<file path="src/rtl/pc_fetch_pkg.sv">
// Shared constants and types for the instruction-fetch front end.
// Contents: XLEN default, NOP_INSTR (addi x0,x0,0), PC_STEP, fetch_entry_t.
package pc_fetch_pkg;

    localparam int unsigned XLEN      = 32;
    localparam int unsigned ILEN      = 32;
    localparam int unsigned PC_STEP   = 4;
    localparam logic [ILEN-1:0] NOP_INSTR = 32'h0000_0013;

    // One fetched instruction together with the PC it was read from
    typedef struct packed {
        logic [XLEN-1:0] pc;
        logic [ILEN-1:0] instr;
    } fetch_entry_t;

endpackage

</file>
<file path="src/rtl/pc_fetch_unit_fetch_queue.sv">
// Two-entry FIFO decoupling instruction fetch from decode stalls.
// Ports:
//   clk, rst       clock, asynchronous active-low reset
//   i_push/i_data  write one entry
//   i_pop          retire the head entry
//   i_flush        drop all entries (wins over push/pop)
//   o_count        occupancy 0..2
//   o_head         head entry (stale data when o_count==0)
module fetch_queue #(
    parameter int unsigned DW = 64
) (
    input  logic          clk,
    input  logic          rst,
    input  logic          i_push,
    input  logic          i_pop,
    input  logic          i_flush,
    input  logic [DW-1:0] i_data,
    output logic [1:0]    o_count,
    output logic [DW-1:0] o_head
);

    logic [DW-1:0] r_mem [2];
    logic          r_wr_ptr;
    logic          r_rd_ptr;
    logic [1:0]    r_count;
    logic          w_push;
    logic          w_pop;

    // A push while full is only legal when the head leaves in the same cycle
    assign w_pop  = i_pop && (r_count != 2'd0);
    assign w_push = i_push && ((r_count != 2'd2) || w_pop);

    // Storage, pointers and occupancy
    always_ff @(posedge clk or negedge rst) begin
        if (!rst) begin
            r_mem[0] <= '0;
            r_mem[1] <= '0;
            r_wr_ptr <= 1'b0;
            r_rd_ptr <= 1'b0;
            r_count  <= 2'd0;
        end else if (i_flush) begin
            r_wr_ptr <= 1'b0;
            r_rd_ptr <= 1'b0;
            r_count  <= 2'd0;
        end else begin
            if (w_push) begin
                r_mem[r_wr_ptr] <= i_data;
                r_wr_ptr        <= ~r_wr_ptr;
            end
            if (w_pop) begin
                r_rd_ptr <= ~r_rd_ptr;
            end
            case ({w_push, w_pop})
                2'b10:   r_count <= r_count + 2'd1;
                2'b01:   r_count <= r_count - 2'd1;
                default: r_count <= r_count;
            endcase
        end
    end

    assign o_count = r_count;
    assign o_head  = r_mem[r_rd_ptr];

endmodule

</file>
<file path="src/rtl/pc_fetch_unit.sv">
// Instruction-fetch front end: PC register, same-cycle imem read, and a
// 2-entry {pc, instr} queue toward IF/ID with a valid/ready handshake.
// EX redirects flush the queue and restart fetch at the target.
// Optional feature macro: PC_MISALIGN_TRAP_EN (sticky misaligned-redirect
// trap that halts fetch until reset). Without it, target bits [1:0] are
// cleared and misalign_err is tied low.
// Ports:
//   clk, rst                 clock, asynchronous active-low reset
//   imem_addr/req/rdata      instruction memory fetch
//   redirect_valid/pc        taken branch/jump from EX
//   out_valid/ready/pc/instr queue head toward IF/ID
//   misalign_err             sticky trap flag
module pc_fetch_unit #(
    parameter int unsigned           XLEN     = pc_fetch_pkg::XLEN,
    parameter logic [XLEN-1:0]       RESET_PC = '0
) (
    input  logic            clk,
    input  logic            rst,
    output logic [XLEN-1:0] imem_addr,
    output logic            imem_req,
    input  logic [31:0]     imem_rdata,
    input  logic            redirect_valid,
    input  logic [XLEN-1:0] redirect_pc,
    output logic            out_valid,
    input  logic            out_ready,
    output logic [XLEN-1:0] out_pc,
    output logic [31:0]     out_instr,
    output logic            misalign_err
);
    import pc_fetch_pkg::*;

    localparam int unsigned EW = XLEN + 32;

    logic [XLEN-1:0] r_pc;
    logic [XLEN-1:0] w_target;
    logic            w_pc_load;
    logic            w_halted;
    logic            w_fetch;
    logic            w_pop;
    logic            w_empty;
    logic [1:0]      w_count;
    logic [EW-1:0]   w_head;

`ifdef PC_MISALIGN_TRAP_EN
    logic r_halted;
    logic r_misalign_err;
    logic w_misaligned;

    // Once halted, redirects are ignored; a misaligned target traps instead of loading
    assign w_misaligned = redirect_valid && !r_halted && (redirect_pc[1:0] != 2'b00);
    assign w_pc_load    = redirect_valid && !r_halted && !w_misaligned;
    assign w_target     = redirect_pc;
    assign w_halted     = r_halted;
    assign misalign_err = r_misalign_err;

    // Sticky trap state, cleared only by reset
    always_ff @(posedge clk or negedge rst) begin
        if (!rst) begin
            r_halted       <= 1'b0;
            r_misalign_err <= 1'b0;
        end else if (w_misaligned) begin
            r_halted       <= 1'b1;
            r_misalign_err <= 1'b1;
        end
    end
`else
    logic w_unused_rpc_lsb;

    // Targets are word-aligned by construction
    assign w_pc_load        = redirect_valid;
    assign w_target         = {redirect_pc[XLEN-1:2], 2'b00};
    assign w_unused_rpc_lsb = ^redirect_pc[1:0];
    assign w_halted         = 1'b0;
    assign misalign_err     = 1'b0;
`endif

    // Handshake: a redirect hides the head and blocks both pop and fetch
    assign w_empty   = (w_count == 2'd0);
    assign out_valid = !w_empty && !redirect_valid;
    assign w_pop     = out_valid && out_ready;
    assign w_fetch   = !redirect_valid && !w_halted && ((w_count != 2'd2) || w_pop);

    // Flops are held in reset, so only the visible request needs the reset gate
    assign imem_req  = w_fetch && rst;
    assign imem_addr = r_pc;

    assign out_pc    = w_empty ? '0        : w_head[EW-1 -: XLEN];
    assign out_instr = w_empty ? NOP_INSTR : w_head[31:0];

    // Program counter: redirect beats sequential advance; wraps modulo 2^XLEN
    always_ff @(posedge clk or negedge rst) begin
        if (!rst) begin
            r_pc <= RESET_PC;
        end else if (w_pc_load) begin
            r_pc <= w_target;
        end else if (w_fetch) begin
            r_pc <= r_pc + XLEN'(PC_STEP);
        end
    end

    fetch_queue #(
        .DW (EW)
    ) u_fetch_queue (
        .clk     (clk),
        .rst     (rst),
        .i_push  (w_fetch),
        .i_pop   (w_pop),
        .i_flush (redirect_valid),
        .i_data  ({r_pc, imem_rdata}),
        .o_count (w_count),
        .o_head  (w_head)
    );

endmodule
</file>
<file path="config.mk">
export PLATFORM = asap7
export DESIGN_NAME = pc_fetch_unit
export DESIGN_NICKNAME = d
export VERILOG_FILES = /design/src/rtl/pc_fetch_pkg.sv /design/src/rtl/pc_fetch_unit_fetch_queue.sv /design/src/rtl/pc_fetch_unit.sv
export SDC_FILE = /design/constraint.sdc
export NUM_CORES = 1
export LEC_CHECK = 0
export ABC_CLOCK_PERIOD_IN_PS = 360
export BUFFER_PORTS_ARGS = -buffer_cell BUFx2_ASAP7_75t_R
export CORE_MARGIN = 1.5
export CORE_UTILIZATION = 59
export CORNER = BC
export CTS_BUF_LIST = BUFx2_ASAP7_75t_R
export CTS_CLUSTER_SIZE = 16
export DETAILED_ROUTE_END_ITERATION = 6
export PLACE_DENSITY = 0.85
export SETUP_SLACK_MARGIN = 5.0
export SLEW_MARGIN = 20
export SYNTH_ARGS = -nofsm -noshare
export SYNTH_HDL_FRONTEND = slang
export SYNTH_HIERARCHICAL = 1
export SYNTH_MINIMUM_KEEP_SIZE = 0
export SYNTH_SLANG_ARGS = --single-unit
</file>
<file path="constraint.sdc">
# times in ps, capacitances in fF
create_clock -name clk -period 360 [get_ports clk]
set_input_delay 36 -clock clk [delete_from_list [all_inputs] [get_ports clk]]
set_output_delay 36 -clock clk [all_outputs]
set_load 1 [all_outputs]
</file>
==> flow_summary_export.csv, run 1 <==
group,metric,value,unit
worst_hold_path,hp-start,"imem_rdata[15]",
yosys,synthCells,1079,
detailed_routing,vias,11400,
floorplan,std_cell_rows,57,
sta,finalHoldViolations,0,
global_routing,grt_usage,11.8,%
detailed_routing,firstDrtPassIters,4,
cells_and_area,finalNonFillerCells,1583,
detailed_routing,drtIter0Drc,384,
critical_path,path_max_fanout,62,
clocking,clockRootBuffer,"BUFx2",
sta,rsz0062_at_grt,"no",
critical_path,cp.arrival,275,ps
clocking,cts_tree,"built",
floorplan,die_area,343,um^2
clocking,cts.path.max_buffers,2,
yosys,seq_area_frac_synth,43.2,%
place,gp_congestion,0.556,
cells_and_area,area_delta_synth_final,18.9,%
global_routing,grt.overflow.total,0,
floorplan,core,239,um^2
floorplan,pin_count,167,
global_routing,grt_pass1_wl,5270,um
place,hpwl,2130,um
worst_hold_path,hold_path.class,"input pin to register",
place,placedCellCount,1446,
clocking,htree_levels,4,
yosys,synth_seq_cells,162,
cells_and_area,antenna_cells,0,
sta,fin_skew,7.09,ps
place,dpl-instance-area,159,um^2
place,dp_worst_setup_slack,83.1,ps
power,power_leakage,80.7,nW
detailed_routing,drc,0,
outcome,status,"finished, final reports clean",
global_routing,grt_pass1_vias,10300,
sta,min_period,311,ps
clocking,clk_latency,64,ps
detailed_routing,ant_nets,0,
sta,worst_pin_slew,176,ps
cells_and_area,nets,1524,
sta,finalSetupTns,0,ps
sta,fmax,3210,MHz
sta,layout_setup_ws,48.5,ps
yosys,synth_cell_types,39,
sta,finalSetupViolCount,0,
floorplan,start_util,59.6,%
clocking,cts_resized,0,
cells_and_area,drive_gt1_share,40.0,%
sta,slew_violations,0,
power,power_density,12400,nW/um^2
yosys,synthesis.area,142,um^2
place,port_buffers,161,
sta,max-slew-margin-rel,45.1,%
global_routing,grt_max_degree,93,
floorplan,dieHeight,18.5,um
clocking,cts_inserted_buffers,17,
sta,holdWs,4.22,ps
clocking,clk_pin_slew,34,ps
clocking,clock_sinks,162,
sta,fin_crit_sh,86.5,%
clocking,postCtsSetupBuffers,0,
yosys,avgSynthCellArea,0.132,um^2
detailed_routing,via_per_inst,7.21,
critical_path,cp-start-kind,"register",
floorplan,die_w,18.5,um
detailed_routing,wl_per_cell,2.16,um
cells_and_area,nFillCells,1273,
critical_path,worstSetupEndpointType,"output pin",
critical_path,r2r-start,"u_fetch_queue/o_count[0]",
critical_path,required,324,ps
critical_path,path_class,"register to output pin",
yosys,yosysWarnings,33,
power,ir_worst_vdd,4.20,mV
critical_path,critPathLaunch,"u_fetch_queue/o_count[0]",
flow_run,maxCapViolCount,0,
detailed_routing,wl,3430,um
cells_and_area,final_cell_area,169,um^2
-- layout by cell type, fill, tap and decap left out, types with 5 or more instances in the layout --
| cell type | n |
|---|---|
| AND3x1 | 70 |
| AO21x1 | 77 |
| NOR3x1 | 9 |
| OAI21x1 | 10 |
| XNOR2x2 | 6 |
| OR5x1 | 11 |
| AO31x2 | 6 |
| AO21x2 | 9 |
| TIELOx1 | 7 |
| OR3x1 | 16 |
| NAND2x1 | 73 |
| INVx5 | 5 |
| BUFx2 | 282 |
| BUFx3 | 17 |
| DFFASRHQNx1 | 162 |
| AO32x1 | 5 |
| INVx1 | 168 |
| OR4x1 | 86 |
| OA21x2 | 130 |
| TIEHIx1 | 162 |
| INVx2 | 5 |
| OR2x2 | 11 |
| NOR2x1 | 10 |
| AND2x2 | 85 |
| INVx4 | 5 |
| OA211x2 | 8 |
-- worst max-delay path: stages (launching register included) --
cell,delay [ps]
DFFASRHQNx1,68
INVx4,16
OR2x2,18
BUFx3,52
AND2x2,29
BUFx2,14
-- cell type report --
cell class              instances  area [um^2]  share of cell area [%]
clock inverters                15         1.52                   0.897
inverters                     170         7.49                    4.43
clock buffers                  17         1.24                   0.733
tie cells                     169         7.39                    4.37
well taps                     114         3.32                    1.97
repair buffers                286         21.4                    12.7
multi-input cells             650         65.3                    38.6
flip-flops and latches        162         61.4                    36.3
-- synthesized netlist by cell type --
cell         count  share of area [%]
INVx2            1              0.041
OR3x1           16               0.98
OR2x2           11               0.68
INVx1          168                5.2
BUFx2           70                3.6
AO211x2          2               0.33
AND5x1           2               0.16
BUFx3            9               0.55
BUFx4f           5               0.41
OAI21x1         10               0.82
OA221x2          3               0.49
OA31x2           2               0.31
NAND2x1         74                4.6
OA211x2          8               0.66
AO21x1          77                4.7
AOI211x1         4               0.49
AO21x2           9               0.65
DFFASRHQNx1    162                 43
AO221x1          3               0.31
OR4x2            1              0.082
OR5x1           11               0.90
BUFx6f          10                1.0
AOI22x1          3               0.31
NOR2x1          10               0.62
AO31x2           6               0.98
AND2x2          85                5.2
TIEHIx1          2              0.062
OR4x1           86                6.2
AOI221x1         1               0.14
AOI21x1          1              0.082
TIELOx1          1              0.031
XNOR2x2          6               0.68
AND3x1          71                4.4
AND4x1           2               0.14
OA21x2         130                9.3
INVx4            1              0.062
AO32x1           5               0.41
XOR2x2           2               0.23
NOR3x1           9                1.0
-- sequential cells by signal (all words and copies together) (netlist names) --
| signal | count |
|---|---|
| imem_addr | 30 |
| u_fetch_queue/r_mem | 128 |
| u_fetch_queue/r_rd_ptr | 1 |
| u_fetch_queue/r_wr_ptr | 1 |
| u_fetch_queue/o_count | 2 |
-- report_power, final --
part           switching (W)  total (W)  internal (W)
sequential          0.000102   0.000942      0.000840
combinational       0.000366   0.000780      0.000414
clock               0.000273   0.000366     0.0000935
total               0.000740    0.00209       0.00135
-- repair_timing --
action / 4_1_cts / 5_1_grt
hold buffers: 78 / 27
endpoints found under the setup margin: 0 / 0
hold endpoints to repair: 104 / 27
-- metal layers --
| layer | track usage [%] | routed length, um | up-vias |
|---|---|---|---|
| M6 | 0 | 0 | 0 |
| M4 | 3.23 | 472 | 119 |
| M7 | 0 | 0 | - |
| M5 | 2.33 | 93 | 0 |
| M1 | - | - | 4192 |
| M2 | 27.3 | 1130 | 6107 |
| M3 | 24.5 | 1720 | 989 |
-- worst paths after layout --
kind                                           end  slack, ps  cells past startpoint
max reg2reg                u_fetch_queue/r_mem[64]         68                      7
min in group asynchronous  u_fetch_queue/r_mem[89]         16                      5
min                        u_fetch_queue/r_mem[79]          4                      4
max                                   out_instr[6]         49                      5
min reg2reg                u_fetch_queue/r_mem[48]         50                      2
max in group asynchronous            imem_addr[31]        270                      5
-- per-stage QoR --
stage	util [%]	total power (W)
after floorplan	-	0.00157
after global placement	66.5	0.00170
after detailed placement	66.5	0.00171
after CTS	70.0	0.00207
after global routing	70.9	0.00215
final	70.9	0.00209
-- cells by family after synthesis --
| group | Yosys count | synth area share (%) |
|---|---|---|
| flip-flops | 162 | 43.2 |
| buffers and inverters | 264 | 10.9 |
| AND/OR/NAND/NOR | 378 | 24.9 |
| AO/OA/AOI/OAI | 264 | 20.0 |
| XOR/XNOR | 8 | 0.902 |
| other | 3 | 0.0923 |
No activity file was read; power rests on OpenSTA's default activity.
==> inputs of run 2 (changes only) <==
--- a/config.mk
+++ b/config.mk
@@ -13,6 +13,7 @@
 export CTS_BUF_LIST = BUFx2_ASAP7_75t_R
 export CTS_CLUSTER_SIZE = 16
 export DETAILED_ROUTE_END_ITERATION = 6
+export HOLD_SLACK_MARGIN = 12.0
 export PLACE_DENSITY = 0.85
 export SETUP_SLACK_MARGIN = 5.0
 export SLEW_MARGIN = 20
==> flow_summary_export.csv, run 2 (synthesized netlist as in run 1, its figures left out) <==
group,metric,value,unit
clocking,postCtsSetupBuffers,0,
worst_hold_path,hold_path.class,"input pin to asynchronous set/reset pin",
place,dpl-instance-area,159,um^2
sta,fin_crit_sh,85.7,%
critical_path,crit_chain,"INVx4 -> OR2x2 -> BUFx3 -> AND2x2 -> BUFx2",
clocking,clock_sinks,162,
cells_and_area,final_util,72.5,%
sta,fmax,3240,MHz
critical_path,cp.arrival,272,ps
critical_path,critPathLaunch,"u_fetch_queue/o_count[0]",
power,clkPwrFrac,17.4,%
clocking,cts_tree,"built",
cells_and_area,nets,1578,
power,power_leakage,83.0,nW
critical_path,cp-endpoint,"out_instr[19]",
sta,min_period,308,ps
critical_path,path_max_fanout,62,
floorplan,core,239,um^2
sta,slew_violations,0,
sta,max-slew-margin-rel,41.6,%
cells_and_area,drive_gt1_share,42.1,%
cells_and_area,area_delta_synth_final,21.7,%
global_routing,grt_pass1_wl,5440,um
critical_path,worstRegToRegCells,7,
cells_and_area,final_common_cell,"BUFx2",
clocking,htree_levels,4,
global_routing,grt.overflow.total,0,
floorplan,dieHeight,18.5,um
place,hpwl,2130,um
cells_and_area,final_cell_area,173,um^2
critical_path,r2r_end,"u_fetch_queue/r_mem[69]",
floorplan,std_cell_rows,57,
critical_path,path_class,"register to output pin",
power,p_comb_share,37.8,%
critical_path,path_delay_family,"buffers and inverters",
clocking,cts_resized,0,
detailed_routing,vias,11800,
detailed_routing,firstDrtPassIters,4,
critical_path,r2r-start,"u_fetch_queue/o_count[0]",
sta,finalSetupTns,0,ps
place,placedCellCount,1446,
clocking,clockRootBuffer,"BUFx2",
clocking,clk_latency,64,ps
power,p_switching,0.000746,W
sta,finalSetupViolCount,0,
clocking,cts_inserted_buffers,17,
cells_and_area,largest_reg_flops,128,
power,swShare,35.4,%
clocking,cts.path.max_buffers,2,
cells_and_area,mostFrequentLayoutCells,"BUFx2 (336), INVx1 (168), DFFASRHQNx1 (162), TIEHIx1 (162), OA21x2 (130)",
place,gp_congestion,0.556,
outcome,status,"finished, final reports clean",
cells_and_area,top_register,"u_fetch_queue/r_mem",
sta,finalHoldViolations,0,
critical_path,crit_buf_inv,3,
place,dp_worst_setup_slack,83.1,ps
global_routing,grt_max_degree,93,
critical_path,cp-start-kind,"register",
floorplan,die_area,343,um^2
power,p_seq_share,44.8,%
detailed_routing,wl_per_cell,2.15,um
global_routing,grt_usage,12.1,%
sta,worst_pin_slew,187,ps
global_routing,grt_pass1_vias,10700,
floorplan,pin_count,167,
power,power_density,12200,nW/um^2
detailed_routing,ant_nets,0,
critical_path,rrSetupSlack,60,ps
detailed_routing,wl,3520,um
place,port_buffers,161,
critical_path,worstSetupEndpointType,"output pin",
clocking,clk_pin_slew,35,ps
detailed_routing,drtIter0Drc,295,
cells_and_area,antenna_cells,0,
cells_and_area,finalNonFillerCells,1637,
sta,fin_skew,6.48,ps
critical_path,max_stage_delay,68,ps
critical_path,slowest_stage,"DFFASRHQNx1",
sta,rsz0062_at_grt,"no",
detailed_routing,drc,0,
critical_path,path_depth,5,
critical_path,required,324,ps
flow_run,maxCapViolCount,0,
power,ir_worst_vdd,4.17,mV
clocking,cts_hold_buf,139,
detailed_routing,via_per_inst,7.20,
floorplan,die_w,18.5,um
power,p_int,0.00136,W
floorplan,start_util,59.6,%
sta,layout_setup_ws,51.6,ps
[run 2: cell count changes in the layout (fill, tap and decap cells not counted)]
cell	previous run	this run
BUFx2	282	336
[run 2: how the worst min path moves through the flow]
stage                                         end  slack, ps               startpoint
final                     u_fetch_queue/r_mem[96]         10                      rst
after global routing      u_fetch_queue/r_mem[78]         12           imem_rdata[14]
after CTS                            imem_addr[4]         12           redirect_pc[4]
after detailed placement  u_fetch_queue/r_mem[45]         48  u_fetch_queue/r_mem[45]
after global placement    u_fetch_queue/r_mem[32]         48  u_fetch_queue/r_mem[32]
after floorplan                     imem_addr[10]         19                      rst
[run 2: metal layers]
metal	GRT usage, %	up-vias	routed length (um)
M1	-	4300	-
M2	27.3	6322	1120
M3	25.7	1050	1800
M4	3.60	107	509
M5	2.26	0	85
M6	0	0	0
M7	0	-	0
[run 2: through the flow]
step                      power (W)  hold slack [ps]
final                       0.00211             10.1
after global routing        0.00216             12.0
after CTS                   0.00209             12.0
after detailed placement    0.00171             48.5
after global placement      0.00170             48.5
after floorplan             0.00157             19.1
[run 2: power groups by stage]
stage               clock, W  combinational [W]  sequential [W]
floorplan                  0           0.000624        0.000945
global placement           0           0.000740        0.000957
detailed placement         0           0.000747        0.000961
CTS                 0.000363           0.000785        0.000942
global route        0.000382           0.000832        0.000951
finish              0.000367           0.000796        0.000943
[run 2: worst register-to-register path, stage delays in order (launching register included)]
cell and delay [ps]:
DFFASRHQNx1 68, INVx4 16, OR2x2 19, AND3x1 30, OA31x2 32, BUFx3 58, AND3x1 51, AO21x1 13
[run 2: layout make-up]
cell class / count / area (um^2)
Timing Repair Buffer: 340 / 25.3
Tie cell: 169 / 7.39
Multi-Input combinational cell: 650 / 65.3
Clock buffer: 17 / 1.24
Tap cell: 114 / 3.32
Sequential cell: 162 / 61.4
Fill cell: 1227 / 65.5
Clock inverter: 15 / 1.52
Inverter: 170 / 7.49
